<file path="src/rtl/rv_mem_pkg.sv">
// rv_mem_pkg: arbiter state encoding and the pipeline-wide NOP instruction
package rv_mem_pkg;
  typedef enum logic [1:0] {
    IDLE    = 2'd0,
    I_BUSY  = 2'd1,
    D_BUSY  = 2'd2,
    I_DRAIN = 2'd3
  } arb_state_t;
  localparam logic [31:0] NOP = 32'h0000_0013;
endpackage

</file>
<file path="src/rtl/mem_timeout_ctr.sv">
// mem_timeout_ctr: counts busy cycles without ack and strobes expire when the limit is reached
module mem_timeout_ctr #(
  parameter int TIMEOUT = 255
) (
  input  logic clk,
  input  logic rst,
  input  logic clr,
  input  logic en,
  output logic expire
);
  localparam int CW = TIMEOUT > 1 ? $clog2(TIMEOUT + 1) : 1;
  logic [CW-1:0] cnt;
  always_ff @(posedge clk or negedge rst)
    if (!rst) cnt <= '0;
    else if (clr) cnt <= '0;
    else if (en) cnt <= cnt + CW'(1);
  // the cycle whose increment would reach TIMEOUT is the last one allowed
  assign expire = (TIMEOUT != 0) && en && (cnt == CW'(TIMEOUT - 1));
endmodule

</file>
<file path="src/rtl/mem_port_arbiter.sv">
// mem_port_arbiter: round-robin sharing of one variable-latency memory between fetch and load/store
module mem_port_arbiter
  import rv_mem_pkg::*;
#(
  parameter int ADDR_W  = 32,
  parameter int DATA_W  = 32,
  parameter int TIMEOUT = 255
) (
  input  logic              clk,
  input  logic              rst,
  input  logic              if_req,
  input  logic [ADDR_W-1:0] if_addr,
  input  logic              if_flush,
  output logic [DATA_W-1:0] if_rdata,
  output logic              if_valid,
  input  logic              d_req,
  input  logic              d_we,
  input  logic [ADDR_W-1:0] d_addr,
  input  logic [DATA_W-1:0] d_wdata,
  output logic [DATA_W-1:0] d_rdata,
  output logic              d_valid,
  output logic              mem_req,
  output logic              mem_we,
  output logic [ADDR_W-1:0] mem_addr,
  output logic [DATA_W-1:0] mem_wdata,
  input  logic [DATA_W-1:0] mem_rdata,
  input  logic              mem_ack,
  output logic              stall,
  output logic              timeout_err
);
  arb_state_t state, state_n;
  logic d_next, if_elig, d_elig, pick_d, grant, expire, finish, deliver_i, deliver_d;
  // a requester is not eligible in the cycle its completion pulse is out
  assign if_elig = if_req & ~if_valid;
  assign d_elig  = d_req & ~d_valid;
  assign pick_d  = d_elig & (~if_elig | d_next);
  assign grant   = (state == IDLE) & (if_elig | d_elig);
  assign stall   = if_elig | d_elig;
  mem_timeout_ctr #(.TIMEOUT(TIMEOUT)) u_tmo (
    .clk(clk),
    .rst(rst),
    .clr(grant),
    .en((state != IDLE) & ~mem_ack),
    .expire(expire)
  );
  always_ff @(posedge clk or negedge rst)
    if (!rst) state <= IDLE;
    else state <= state_n;
  always_comb begin
    state_n   = state;
    finish    = 1'b0;
    deliver_i = 1'b0;
    deliver_d = 1'b0;
    case (state)
      IDLE: if (grant) state_n = pick_d ? D_BUSY : I_BUSY;
      I_BUSY:
        if (mem_ack | expire) begin
          state_n   = IDLE;
          finish    = 1'b1;
          deliver_i = ~if_flush;
        end else if (if_flush) state_n = I_DRAIN;
      D_BUSY:
        if (mem_ack | expire) begin
          state_n   = IDLE;
          finish    = 1'b1;
          deliver_d = 1'b1;
        end
      I_DRAIN:
        if (mem_ack | expire) begin
          state_n = IDLE;
          finish  = 1'b1;
        end
      default: state_n = IDLE;
    endcase
  end
  // on timeout the owner still gets a pulse: NOP for fetch, zero for data
  always_ff @(posedge clk or negedge rst)
    if (!rst) begin
      d_next      <= 1'b1;
      mem_req     <= 1'b0;
      mem_we      <= 1'b0;
      mem_addr    <= '0;
      mem_wdata   <= '0;
      if_rdata    <= '0;
      if_valid    <= 1'b0;
      d_rdata     <= '0;
      d_valid     <= 1'b0;
      timeout_err <= 1'b0;
    end else begin
      if_valid <= deliver_i;
      d_valid  <= deliver_d;
      if (deliver_i) if_rdata <= mem_ack ? mem_rdata : DATA_W'(NOP);
      if (deliver_d && !(mem_ack && mem_we)) d_rdata <= mem_ack ? mem_rdata : '0;
      if (expire) timeout_err <= 1'b1;
      if (grant) begin
        mem_req   <= 1'b1;
        mem_we    <= pick_d & d_we;
        mem_addr  <= pick_d ? d_addr : if_addr;
        mem_wdata <= pick_d ? d_wdata : '0;
        if (if_elig & d_elig) d_next <= ~pick_d;
      end else if (finish) mem_req <= 1'b0;
    end
endmodule

</file>
<file path="config.mk">
export PLATFORM = ihp-sg13g2
export DESIGN_NAME = mem_port_arbiter
export DESIGN_NICKNAME = d
export VERILOG_FILES = /design/src/rtl/rv_mem_pkg.sv /design/src/rtl/mem_timeout_ctr.sv /design/src/rtl/mem_port_arbiter.sv
export SDC_FILE = /design/constraint.sdc
export NUM_CORES = 1
export LEC_CHECK = 0
export BUFFER_PORTS_ARGS = -buffer_cell sg13g2_buf_2
export CAP_MARGIN = 10
export CORE_UTILIZATION = 53
export DETAILED_ROUTE_END_ITERATION = 7
export GPL_TIMING_DRIVEN = 0
export PLACE_DENSITY = 0.95
export SLEW_MARGIN = 40
export SYNTH_ARGS = -nofsm -noshare
export SYNTH_HDL_FRONTEND = slang
export SYNTH_HIERARCHICAL = 1
export SYNTH_SLANG_ARGS = --single-unit
</file>
<file path="constraint.sdc">
create_clock -name clk -period 5.2 [get_ports clk]
set_clock_uncertainty 0.05 [all_clocks]
set_input_delay 0.78 -clock clk [delete_from_list [all_inputs] [get_ports clk]]
set_output_delay 0.78 -clock clk [all_outputs]
set_load 0.05 [all_outputs]
</file>
==> results.txt, run 1 <==
The flow ran to the end, but the final reports show violations. The checks that failed: fanout limit. The congestion estimate from routability-driven global placement came to 0.6009.

STA classifies the critical path startpoint as a primary input. The internal power contribution came out at 3.613 mW. The initial core utilization came out at 0.5388. The required time at the worst-slack endpoint is 5.35 ns. In this run, distinct cell masters in the synthesized netlist total 27. The time the worst path needs with I/O delays and setup came out at 3.051 ns. Setup repair after global routing left no endpoint under its margin.

Of the total power, the share spent switching nets is 0.3455. TritonCTS built the clock tree. Of the total synthesized cell area, the portion taken by XOR and XNOR cells is 0.006448. The total wire length after detailed routing is 31470 um. The detailed placer's ending HPWL came out at 23910 um. The sequential area share after synthesis came out at 0.6268. The fraction of the mapped netlist area in simple logic gates came out at 0.1375. The first global-routing pass estimated 46900 um of wire. Setup violations remaining at the end of the flow were counted as 0. The pin slew with the least headroom to its limit is 0.2567 ns. For this floorplan the total number of well-tap instances is 0. The number of buffers inserted for hold repair after clock tree synthesis is 0. The sequential share of power is 0.424.

Summed over all cells, the static leakage comes to 471.4 nW. The number of cell rows came out at 38. In this design, the critical path's most frequently occurring cell is sg13g2_buf_1. The fraction of the cycle the final worst path needs is 0.5867. For this run, the total global-route usage over all layers was measured as 0.1267. The combined flip-flop and latch cell area is 7054 sq um.

The post-synth design cell area is 11260 sq um. After synthesis, the largest family of logic cells by area is compound AO/OA/AOI/OAI gates. The core footprint is 20890 sq um.

The startpoint identified for the worst hold timing path is mem_wdata[2]. The area of the die is 32670 sq um. The overall overflow remaining after global route came out at 0. Traced cell by cell, the critical path runs through buf_2 -> buf_4 -> buf_1 -> buf_1 -> buf_1 -> nor2_1 -> nand4_1 -> nor3_1 -> nor2_1 -> or4_1 -> buf_1 -> buf_8 -> buf_1 -> buf_4 -> buf_1 -> o21ai_1. The max-fanout violation count came to 1. The number of input and output port buffers inserted is 268. The number of remaining DRC errors is 0.

The synthesized-area fraction occupied by ao, oa, aoi and oai cells came out at 0.1453. The cell count of the worst hold path came out at 2. The finished layout holds 1030 standard cells, fillers aside.

The final hold slack is 0.2299 ns. The count of nets left with antenna violations once routing finished came out at 0. The first TritonRoute pass finished after 5 iterations. For this design the total switching power over the nets is 1.907 mW. The relative contribution of the clock network to total power is 0.241. The H-tree was split into 5 levels. The final hold violation count came out at 0. The signal arrival time at the worst endpoint is 3.20 ns. After synthesis, the share of cell area in mux cells is 0.

The total instance count after detailed placement is 965. The path with the worst hold slack has its endpoint at mem_wdata[2]. The total count of max-transition violations in the final report is 0. The tightest min-delay check is of the flop to flop type.

The DRC marker count from the first detailed-route iteration is 426. The tree is rooted in a sg13g2_buf_8. Among cell families on the critical path, the largest total delay comes from buffers and inverters. The synthesized instance count came out at 634. The number of buffers on the longest clock path came out at 3. The terminus of the critical flop-to-flop path is if_rdata[18].

The number of max-cap violations came out at 0. In this run the critical register-to-register path is launched from state[1]. The average instance in the mapped netlist occupies 17.75 sq um. The worst-case IR drop observed on VDD is 3.384 mV. For this run, the number of Yosys warnings is 4.

The number of fillers in the final layout came out at 831. The number of antenna diodes in the final layout is 0. The power density over the cells is 350.8 nW/um^2. The maximum operating frequency came out at 0.3278 GHz. The flip-flop and latch count after synthesis came out at 144. The fraction of layout instances using a drive strength above 1 is 0.3427. The layout overhead on the synthesized area is 39.80%. The critical path in this run is classified as primary input to flop. The synthesized netlist net count came out at 769. The die width is 180.7 um. The routed layout has 6118 vias.

The maximum fanout count along the critical path came out at 8. The initial antenna violation count came to 0. In this run the count of I/O pins placed on the die edge is 269.

The count of buffering cells on the critical path with inverters included is 10. The setup slack on the worst flop-to-flop path is 2.93 ns. In the synthesized netlist the dominant register cell turns out to be sg13g2_dfrbpq_1.

The relative contribution of combinational cells to total power is 0.334. The largest net degree at the start of global routing came out at 17. The worst max-slew margin expressed relative to the limit came out at 0.8976. The later-pin clock latency in the skew report came out at 0.37 ns.

Clock-pin slew was measured on the worst setup and hold paths at 0.03 ns. Summing all multi-input logic gate instances after layout gives 3257 sq um. The wire length per cell is 30.55 um.

The largest incremental delay on the critical path is 0.26 ns. The number of cell instances on the worst register-to-register path came out at 12. The final-stage net count is 1151. The vertical die dimension is 180.7 um. The largest individual stage delay along the critical path comes from the cell sg13g2_nor2_1. The number of setup buffers added after CTS is 0. Adding up every negative setup slack in the final design gives 0 ns. The endpoint class of the critical path is a flop. The count of instances resized after the clock tree is built is 0. The number of clock buffers inserted by TritonCTS came out at 49. The number of global-route vias before repair came out at 6132. The number of vias per cell after detailed routing came out at 5.940. The number of sinks handled by clock tree synthesis is 144.
-- routing by layer --
metal / vias to the layer above / share of wire / wire, um / global-route usage
Metal1: 2981 / - / - / -
Metal2: 2878 / 0.53 / 16590 / 0.3271
Metal3: 257 / 0.43 / 13400 / 0.1894
Metal4: 2 / 0.046 / 1448 / 0.007384
Metal5: - / 0.0011 / 34 / 0
-- area by class of cell --
class	instances	area share
Clock inverter	16	0.005534
Buffer	42	0.03620
Timing Repair Buffer	331	0.1836
Multi-Input combinational cell	379	0.2070
Inverter	69	0.02387
Sequential cell	144	0.4483
Clock buffer	49	0.09558
-- kinds of logic after synthesis --
| kind of cell | Yosys count |
|---|---|
| DFF | 144 |
| AOI/OAI and AO/OA | 174 |
| buffers and inverters | 111 |
| xor gates and xnor gates | 5 |
| and+or+nand+nor | 200 |
-- cell usage in the layout, fill, tap and decap left out, types with 2 or more instances in the layout --
master           count
sg13g2_xor2_1        3
sg13g2_buf_2       284
sg13g2_buf_1        73
sg13g2_nor2b_1       4
sg13g2_nand2_2       2
sg13g2_xnor2_1       2
sg13g2_a22oi_1      32
sg13g2_dfrbpq_1    144
sg13g2_buf_8        36
sg13g2_inv_1        85
sg13g2_or3_1         4
sg13g2_nand2_1     165
sg13g2_buf_16       19
sg13g2_o21ai_1     104
sg13g2_nand3_1       3
sg13g2_or2_1         3
sg13g2_nand4_1       5
sg13g2_a21oi_1      38
sg13g2_buf_4        10
sg13g2_nor2_1        7
-- power by group through the flow --
stage / logic, mW / registers [mW] / clock network [mW]
floorplan: 0.456 / 3.06 / 0
global placement: 1.74 / 2.33 / 0
detailed placement: 1.83 / 2.34 / 0
CTS: 1.85 / 2.34 / 1.33
global route: 1.95 / 2.38 / 1.39
finish: 1.85 / 2.34 / 1.33
-- synth_stat cells (4+ instances only) --
library cell | count | area share
sg13g2_a22oi_1 | 32 | 0.031
sg13g2_nand2_1 | 165 | 0.11
sg13g2_o21ai_1 | 104 | 0.084
sg13g2_nor2_1 | 7 | 0.0045
sg13g2_or3_1 | 4 | 0.0045
sg13g2_buf_4 | 10 | 0.013
sg13g2_nand4_1 | 5 | 0.0048
sg13g2_dfrbpq_1 | 144 | 0.63
sg13g2_inv_1 | 69 | 0.033
sg13g2_buf_2 | 16 | 0.013
sg13g2_buf_1 | 10 | 0.0064
sg13g2_nor2b_1 | 4 | 0.0032
sg13g2_a21oi_1 | 38 | 0.031
-- flip-flops by register name (all words and copies together) (netlist names) --
name         flops
mem_req          1
mem_we           1
mem_addr        32
timeout_err      1
mem_wdata       32
d_valid          1
if_valid         1
state            2
if_rdata        32
u_tmo/cnt        8
d_rdata         32
d_next           1
-- metrics by stage --
step / setup WS, ns / area (sq um) / power, mW / utilization
floorplan: 3.001 / 11260 / 3.517 / -
global placement: 2.378 / 13690 / 4.070 / 0.6552
detailed placement: 1.918 / 14150 / 4.170 / 0.6771
CTS: 2.204 / 15740 / 5.525 / 0.7533
global route: 2.006 / 15740 / 5.720 / 0.7533
finish: 2.149 / 15740 / 5.521 / 0.7533
-- worst min-delay path, stage by stage, from the launching register on --
cell	delay [ns]
sg13g2_dfrbpq_1	0.17
sg13g2_nand2_1	0.03
sg13g2_o21ai_1	0.04
-- how the worst max path moves through the flow --
stage,cells after the start,slack (ns),endpoint,start
after floorplan,11,3.00,if_rdata[13],mem_ack
after global placement,1,2.38,d_rdata[8],rst
after detailed placement,16,1.92,if_rdata[13],mem_ack
after CTS,16,2.20,if_rdata[18],mem_ack
after global routing,16,2.01,if_rdata[18],mem_ack
final,16,2.15,if_rdata[18],mem_ack
Note: power is estimated with default switching activity, not from simulation.
==> inputs of run 2 (changes only) <==
--- a/config.mk
+++ b/config.mk
@@ -7,10 +7,10 @@
 export LEC_CHECK = 0
 export BUFFER_PORTS_ARGS = -buffer_cell sg13g2_buf_2
 export CAP_MARGIN = 10
-export CORE_UTILIZATION = 53
+export CORE_UTILIZATION = 50
 export DETAILED_ROUTE_END_ITERATION = 7
 export GPL_TIMING_DRIVEN = 0
-export PLACE_DENSITY = 0.95
+export PLACE_DENSITY = 0.91
 export SLEW_MARGIN = 40
 export SYNTH_ARGS = -nofsm -noshare
 export SYNTH_HDL_FRONTEND = slang
==> constraint.sdc (replaced) <==
create_clock -name clk -period 3.1 [get_ports clk]
set_clock_uncertainty 0.05 [all_clocks]
set_input_delay 0.465 -clock clk [delete_from_list [all_inputs] [get_ports clk]]
set_output_delay 0.465 -clock clk [all_outputs]
set_load 0.05 [all_outputs]
==> run 2 against run 1 <==
Effect of this change:
- non-clock buffer count shrank 1
- largest cell class unchanged
- critical path type unchanged
- via count decreased by 1.6%
- critical endpoint is now if_rdata[30]
- global-route usage shrank 1.0 points
- the run still ends with fanout limit unresolved
- worst setup slack lost 1.7 ns
- flip-flop and latch count unchanged
- sequential power grew 68%
==> results.txt, run 2 (synthesis results as in run 1) <==
Run status: finished with violations (unchanged). Violations in the final reports: fanout limit (unchanged). The antenna diode instance count came out at 0 (unchanged). The origin of the critical flop-to-flop path is state[1] (unchanged). The initial core utilization came out at 0.5099 (was 0.5388). The vertical die dimension is 185.0 um (was 180.7 um). The total count of max-transition violations in the final report is 0 (unchanged). The initial antenna violation count is 0 (unchanged). The number of setup buffers added after CTS came out at 0 (unchanged). The maximum vdd drop was 9.228 mV (was 3.384 mV). The slack of the critical path is 0.4395 ns (was 2.149 ns). The detailed-route via count is 6019 (was 6118). The largest net degree at the start of global routing came out at 17 (unchanged). The total wire length after detailed routing came out at 30580 um (was 31470 um).

The global-route usage over all layers is 0.1168 (was 0.1267). The number of clock buffers inserted by TritonCTS came out at 49 (unchanged). The detailed placer's ending HPWL came out at 23530 um (was 23910 um). The layout overhead on the synthesized area is 39.73% (was 39.80%).

The sum of internal, switching and leakage power came out at 9.228 mW (was 5.521 mW). The largest incremental delay on the critical path is 0.24 ns (was 0.26 ns). The number of max-cap violations came out at 0 (unchanged).

The relative contribution of combinational cells to total power is 0.335 (was 0.334). The final-stage net count is 1150 (was 1151). Unrepaired setup endpoints after global routing: no (unchanged). The number of cell instances on the worst register-to-register path is 12 (unchanged). The time the worst path needs with I/O delays and setup is 2.661 ns. The final hold violation count is 0 (unchanged). The core utilization of the finished layout is 0.7124 (was 0.7533). The pin slew with the least headroom to its limit is 0.2591 ns (was 0.2567 ns). The relative contribution of the clock network to total power came out at 0.240 (was 0.241). The later-pin clock latency in the skew report is 0.36 ns (was 0.37 ns).

The fraction of layout instances using a drive strength above 1 came to 0.3431 (was 0.3427). The number of vias per cell after detailed routing was 5.849 (was 5.940). The number of buffers on the longest clock path came out at 3 (unchanged). The number of buffers inserted for hold repair after clock tree synthesis is 0 (unchanged).

The number of setup violations in the final report is 0 (unchanged). The power density over the cells came out at 586.7 nW/um^2 (was 350.8 nW/um^2). Ordered cell list for the critical path: buf_2 -> buf_4 -> buf_1 -> buf_1 -> buf_1 -> nor2_1 -> nand4_1 -> nor3_1 -> nor2_1 -> or4_1 -> buf_1 -> buf_8 -> buf_1 -> buf_4 -> buf_1 -> o21ai_1 (unchanged). The number of sinks handled by clock tree synthesis came to 144 (unchanged). The switching power share of the total is 0.3432 (was 0.3455). The number of cell rows is 39 (was 38). The worst max-slew margin expressed relative to the limit came out at 0.8967 (was 0.8976).

The end point of the critical path was if_rdata[30] (was if_rdata[18]). The worst-path cell with the longest stage delay was sg13g2_nor2_1 (unchanged). The clock transition at the registers of the reported paths came to 0.03 ns (about the same). The routability congestion estimate is 0.5920 (was 0.6009). The terminus of the critical flop-to-flop path is if_rdata[30] (was if_rdata[18]).

The clock tree from TritonCTS is built (unchanged). The number of iterations in the first detailed-routing pass is 4 (was 5). The maximum operating frequency is 0.3759 GHz. The wire length per cell was 29.72 um (was 30.55 um). The net switching component of the power is 3.167 mW (was 1.907 mW). The number of input and output port buffers inserted is 268 (unchanged). The worst min-delay path class is primary input to flop (was flop to flop). The pre-CTS worst setup slack was 0.07789 ns (was 1.918 ns). The DRC marker count from the first detailed-route iteration came to 431 (was 426).

The summed negative setup slack over all endpoints came out at 0 ns (unchanged). The worst setup path category is primary input to flop (unchanged). The area of the die is 34240 sq um (was 32670 sq um). The die width is 185.0 um (was 180.7 um). The core footprint is 22080 sq um (was 20890 sq um).

The signal arrival time at the worst endpoint is 2.82 ns (was 3.20 ns). The CTS root buffer is sg13g2_buf_8 (unchanged). The number of remaining DRC errors is 0 (unchanged). The post-detailed-route count of antenna-violating nets came to 0 (unchanged). The level count of the clock H-tree came out at 5 (unchanged). The maximum fanout count along the critical path came out at 8 (unchanged). The leakage power summed over all cells came to 544.5 nW (was 471.4 nW). The number of I/O pins was 269 (unchanged).

The setup slack on the worst flop-to-flop path came to 0.91 ns (was 2.93 ns). The number of tapcells came out at 0 (unchanged). The sequential share of power came to 0.425 (was 0.424).

The startpoint class of the critical path is a primary input (unchanged). The number of global-route vias before repair is 6055 (was 6132). The internal power contribution came out at 6.060 mW (was 3.613 mW). The count of instances resized after the clock tree is built is 0 (unchanged). Most frequent cells in the layout: sg13g2_buf_2, sg13g2_nand2_1, sg13g2_dfrbpq_1 (unchanged). The endpoint class of the critical path is a flop (unchanged). Of the available clock period, the critical path in the final layout requires 0.8582. The required time at the worst-slack endpoint was 3.26 ns (was 5.35 ns).

The final hold slack is 0.2224 ns (was 0.2299 ns). The overall overflow remaining after global route came out at 0 (unchanged). The max-fanout violation count is 1 (unchanged). The startpoint of the most critical setup path is mem_ack (unchanged). The leading cell type in the layout, fill and taps excluded was sg13g2_buf_2 (unchanged). The cell repeated most along the worst path was sg13g2_buf_1 (unchanged). The global-route wire length before repair is 45120 um (was 46900 um).
[run 2: power by group through the flow]
stage               clock [mW]  sequential, mW  combinational [mW]
detailed placement           0            3.92                3.07
global placement             0            3.90                2.93
floorplan                    0            5.13               0.765
CTS                       2.23            3.92                3.10
finish                    2.22            3.92                3.09
global route              2.32            3.98                3.27
[run 2: through the flow]
stage | cells | area [sq um]
floorplan | 634 | 11260
global placement | 902 | 13690
detailed placement | 964 | 14140
CTS | 1029 | 15730
global route | 1029 | 15730
finish | 1029 | 15730
[run 2: worst min path at each step]
stage	from	to	slack (ns)	cells past startpoint
floorplan	d_next	d_next	0.21	1
global placement	mem_wdata[31]	mem_wdata[31]	0.22	2
detailed placement	if_rdata[23]	if_rdata[23]	0.23	2
CTS	if_addr[18]	mem_addr[18]	0.20	3
global route	if_addr[6]	mem_addr[6]	0.19	3
finish	if_addr[18]	mem_addr[18]	0.22	3
[run 2: per-layer routing]
layer   GRT usage  wire length, um  vias up
Metal1          -                -     2969
Metal2     0.2971            16050     2842
Metal3     0.1752            13160      208
Metal4   0.008381             1375        0
Metal5          0                0        -
[run 2: layout make-up]
| type | instances | area (sq um) |
|---|---|---|
| sequential | 144 | 7054 |
| fill | 933 | 6349 |
| multi-input combinational | 379 | 3257 |
| timing repair buffer | 330 | 2881 |
| clock buffer | 49 | 1504 |
| buffer | 42 | 569.7 |
| inverter | 69 | 375.6 |
| clock inverter | 16 | 87.09 |
[run 2: critical path, delay by kind of cell]
kind / cells / cell delay, ns
buf+inv: 10 / 1.31
simple gates: 5 / 0.91
compound gates: 1 / 0.15
==> inputs of run 3 (changes only) <==
--- a/config.mk
+++ b/config.mk
@@ -7,10 +7,10 @@
 export LEC_CHECK = 0
 export BUFFER_PORTS_ARGS = -buffer_cell sg13g2_buf_2
 export CAP_MARGIN = 10
-export CORE_UTILIZATION = 50
+export CORE_UTILIZATION = 40
 export DETAILED_ROUTE_END_ITERATION = 7
 export GPL_TIMING_DRIVEN = 0
-export PLACE_DENSITY = 0.91
+export PLACE_DENSITY = 0.76
 export SLEW_MARGIN = 40
 export SYNTH_ARGS = -nofsm -noshare
 export SYNTH_HDL_FRONTEND = slang
==> run 3 against run 2 <==
Effect of this change:
- the flow still finishes with violations (fanout limit)
- clock power hardly changed
- cell count hardly changed
- final area hardly changed
- count of clock-buffer cells in the layout stayed put
- fmax is 10% higher
- combinational power hardly changed
- routed wire length is 1.7% lower
- sequential share of layout area hardly changed
- critical path depth is 1 lower
- utilization is 15 points lower
- non-clock buffer count is 1 higher
- highest routed layer unchanged
==> results.txt, run 3 (synthesis results as in run 1) <==
Run status: finished with violations (unchanged). Violations in the final reports: fanout limit (unchanged). The signal arrival time at the worst endpoint came out at 2.59 ns (was 2.82 ns).

The total wire length after detailed routing is 30060 um (was 30580 um). The number of tapcells is 0 (unchanged). The area of the die was 41110 sq um (was 34240 sq um). The count of instances resized after the clock tree is built is 0 (unchanged). The worst-path cell with the longest stage delay was sg13g2_nor2_1 (unchanged). Ordered cell list for the critical path: buf_2 -> buf_4 -> buf_1 -> buf_1 -> nor2_1 -> nand4_1 -> nor3_1 -> nor2_1 -> or4_1 -> buf_1 -> buf_8 -> buf_1 -> buf_4 -> buf_1 -> o21ai_1 (was buf_2 -> buf_4 -> buf_1 -> buf_1 -> buf_1 -> nor2_1 -> nand4_1 -> nor3_1 -> nor2_1 -> or4_1 -> buf_1 -> buf_8 -> buf_1 -> buf_4 -> buf_1 -> o21ai_1).

The antenna diode instance count is 0 (unchanged). The routed length on Metal4 is 532 um (was 1375 um). The fraction of layout instances using a drive strength above 1 came out at 0.3427 (was 0.3431). The leakage power summed over all cells came out at 869.0 nW (was 544.5 nW). The overall overflow remaining after global route came out at 0 (unchanged). The maximum fanout count along the critical path is 8 (unchanged). The global-route usage over all layers is 0.09666 (was 0.1168). The number of setup violations in the final report came out at 0 (unchanged). The required time at the worst-slack endpoint is 3.28 ns (was 3.26 ns). The number of input and output port buffers inserted is 268 (unchanged). The initial antenna violation count came to 0 (unchanged). The number of buffers inserted for hold repair after clock tree synthesis came out at 0 (unchanged). The maximum operating frequency came out at 0.4140 GHz (was 0.3759 GHz).

The number of sinks handled by clock tree synthesis came out at 144 (unchanged). The combined flip-flop and latch cell area came out at 7054 sq um (unchanged). The vertical die dimension is 202.8 um (was 185.0 um). The summed negative setup slack over all endpoints is 0 ns (unchanged).

The number of cell rows is 44 (was 39). The time the worst path needs with I/O delays and setup is 2.415 ns (was 2.661 ns). The number of iterations in the first detailed-routing pass was 4 (unchanged). The pin slew with the least headroom to its limit came out at 0.2638 ns (was 0.2591 ns).

The number of I/O pins is 269 (unchanged). The core footprint came out at 27780 sq um (was 22080 sq um). The largest incremental delay on the critical path was 0.23 ns (was 0.24 ns). The clock transition at the registers of the reported paths is 0.02 ns (was 0.03 ns). The number of clock buffers inserted by TritonCTS came to 49 (unchanged). The fraction of the cycle the final worst path needs is 0.7791 (was 0.8582). The total instance count after detailed placement is 965 (was 964). Unrepaired setup endpoints after global routing: no (unchanged). The number of buffers on the longest clock path is 3 (unchanged). The startpoint class of the critical path is a primary input (unchanged). The endpoint class of the critical path is a flop (unchanged). The core utilization of the finished layout came out at 0.5664 (was 0.7124). The maximum vdd drop came out at 15.51 mV (was 9.228 mV). The power density over the cells came out at 584.5 nW/um^2 (was 586.7 nW/um^2). The number of global-route vias before repair came out at 6070 (was 6055). The worst min-delay path class is primary input to flop (unchanged). The global-route wire length before repair came to 44600 um (was 45120 um).

The level count of the clock H-tree came out at 5 (unchanged). The initial core utilization is 0.4052 (was 0.5099). The number of max-cap violations is 0 (unchanged). Most frequent cells in the layout: sg13g2_buf_2, sg13g2_nand2_1, sg13g2_dfrbpq_1 (unchanged). The CTS root buffer is sg13g2_buf_8 (unchanged). The number of fillers in the final layout is 1528 (was 933). The layout overhead on the synthesized area came out at 39.80% (was 39.73%). The detailed-route via count came out at 5684 (was 6019).

The DRC marker count from the first detailed-route iteration is 228 (was 431). The multi-input gate area in the final layout is 3257 sq um (unchanged). The detailed placer's ending HPWL is 24440 um (was 23530 um). The clock tree from TritonCTS was built (unchanged). The number of setup buffers added after CTS was 0 (unchanged).

The final non-filler cell total came out at 1030 (was 1029). The post-detailed-route count of antenna-violating nets came out at 0 (unchanged). The final-stage net count is 1151 (was 1150). The total length of routed Metal3 wires came to 14960 um (was 13160 um). The leading cell type in the layout, fill and taps excluded was sg13g2_buf_2 (unchanged). The later-pin clock latency in the skew report is 0.37 ns (was 0.36 ns). The worst max-slew margin expressed relative to the limit is 0.8948 (was 0.8967). The cell repeated most along the worst path is sg13g2_buf_1 (unchanged).

The number of remaining DRC errors is 0 (unchanged). The final hold violation count came to 0 (unchanged). The wire length per cell is 29.18 um (was 29.72 um).

The total count of max-transition violations in the final report came to 0 (unchanged). The max-fanout violation count is 1 (unchanged). The Metal2 wire length is 14560 um (was 16050 um). The worst setup path category is primary input to flop (unchanged).

The largest net degree at the start of global routing is 17 (unchanged). The die width came out at 202.8 um (was 185.0 um). The routability congestion estimate is 0.6190 (was 0.5920). The number of vias per cell after detailed routing is 5.518 (was 5.849).
==> run 3: cell type report <==
cell class              count  share of cell area
flip-flops and latches    144              0.4483
clock buffers              49             0.09558
clock inverters            16            0.005534
plain buffers              42             0.03620
multi-input cells         379              0.2070
inverters                  69             0.02387
repair buffers            331              0.1836
==> run 3: per-layer routing <==
| metal | vias up | part of all wire | GRT usage |
|---|---|---|---|
| Metal5 | - | 0 | 0 |
| Metal4 | 0 | 0.018 | 0 |
| Metal3 | 95 | 0.50 | 0.1690 |
| Metal2 | 2614 | 0.48 | 0.2227 |
| Metal1 | 2975 | - | - |
==> run 3: critical path: cells and delay by family <==
family / cells / cell delay [ns]
AOI/OAI and AO/OA: 1 / 0.14
and+or+nand+nor: 5 / 0.91
buffers and inverters: 9 / 1.09
==> run 3: through the flow <==
| stage | power, mW | instance area (sq um) | worst slack, ns | hold slack (ns) |
|---|---|---|---|---|
| 2_1_floorplan | 5.900 | 11260 | 1.216 | 0.2104 |
| 3_3_place_gp | 6.875 | 13690 | 0.5377 | 0.2202 |
| 3_5_place_dp | 7.008 | 14150 | 0.3055 | 0.2249 |
| 4_1_cts | 9.232 | 15740 | 0.6867 | 0.1895 |
| 5_1_grt | 9.548 | 15740 | 0.5028 | 0.1868 |
| 6_report | 9.199 | 15740 | 0.6848 | 0.2182 |
==> run 3: worst paths after layout <==
| kind | from | end | depth (start not counted) | slack (ns) |
|---|---|---|---|---|
| worst max-delay path | mem_ack | if_rdata[30] | 15 | 0.68 |
| max in group asynchronous | rst | if_rdata[26] | 6 | 1.77 |
| worst min register to register | d_next | d_next | 1 | 0.23 |
| worst max register to register | state[1] | if_rdata[30] | 12 | 0.94 |
| worst min-delay path | if_addr[2] | mem_addr[2] | 3 | 0.22 |
| min in group asynchronous | rst | u_tmo/cnt[1] | 3 | 0.55 |
==> run 3: where the power goes <==
part           internal, mW  switching (mW)
Sequential             3.64           0.275
Clock                  1.54           0.671
Combinational         0.875            2.19
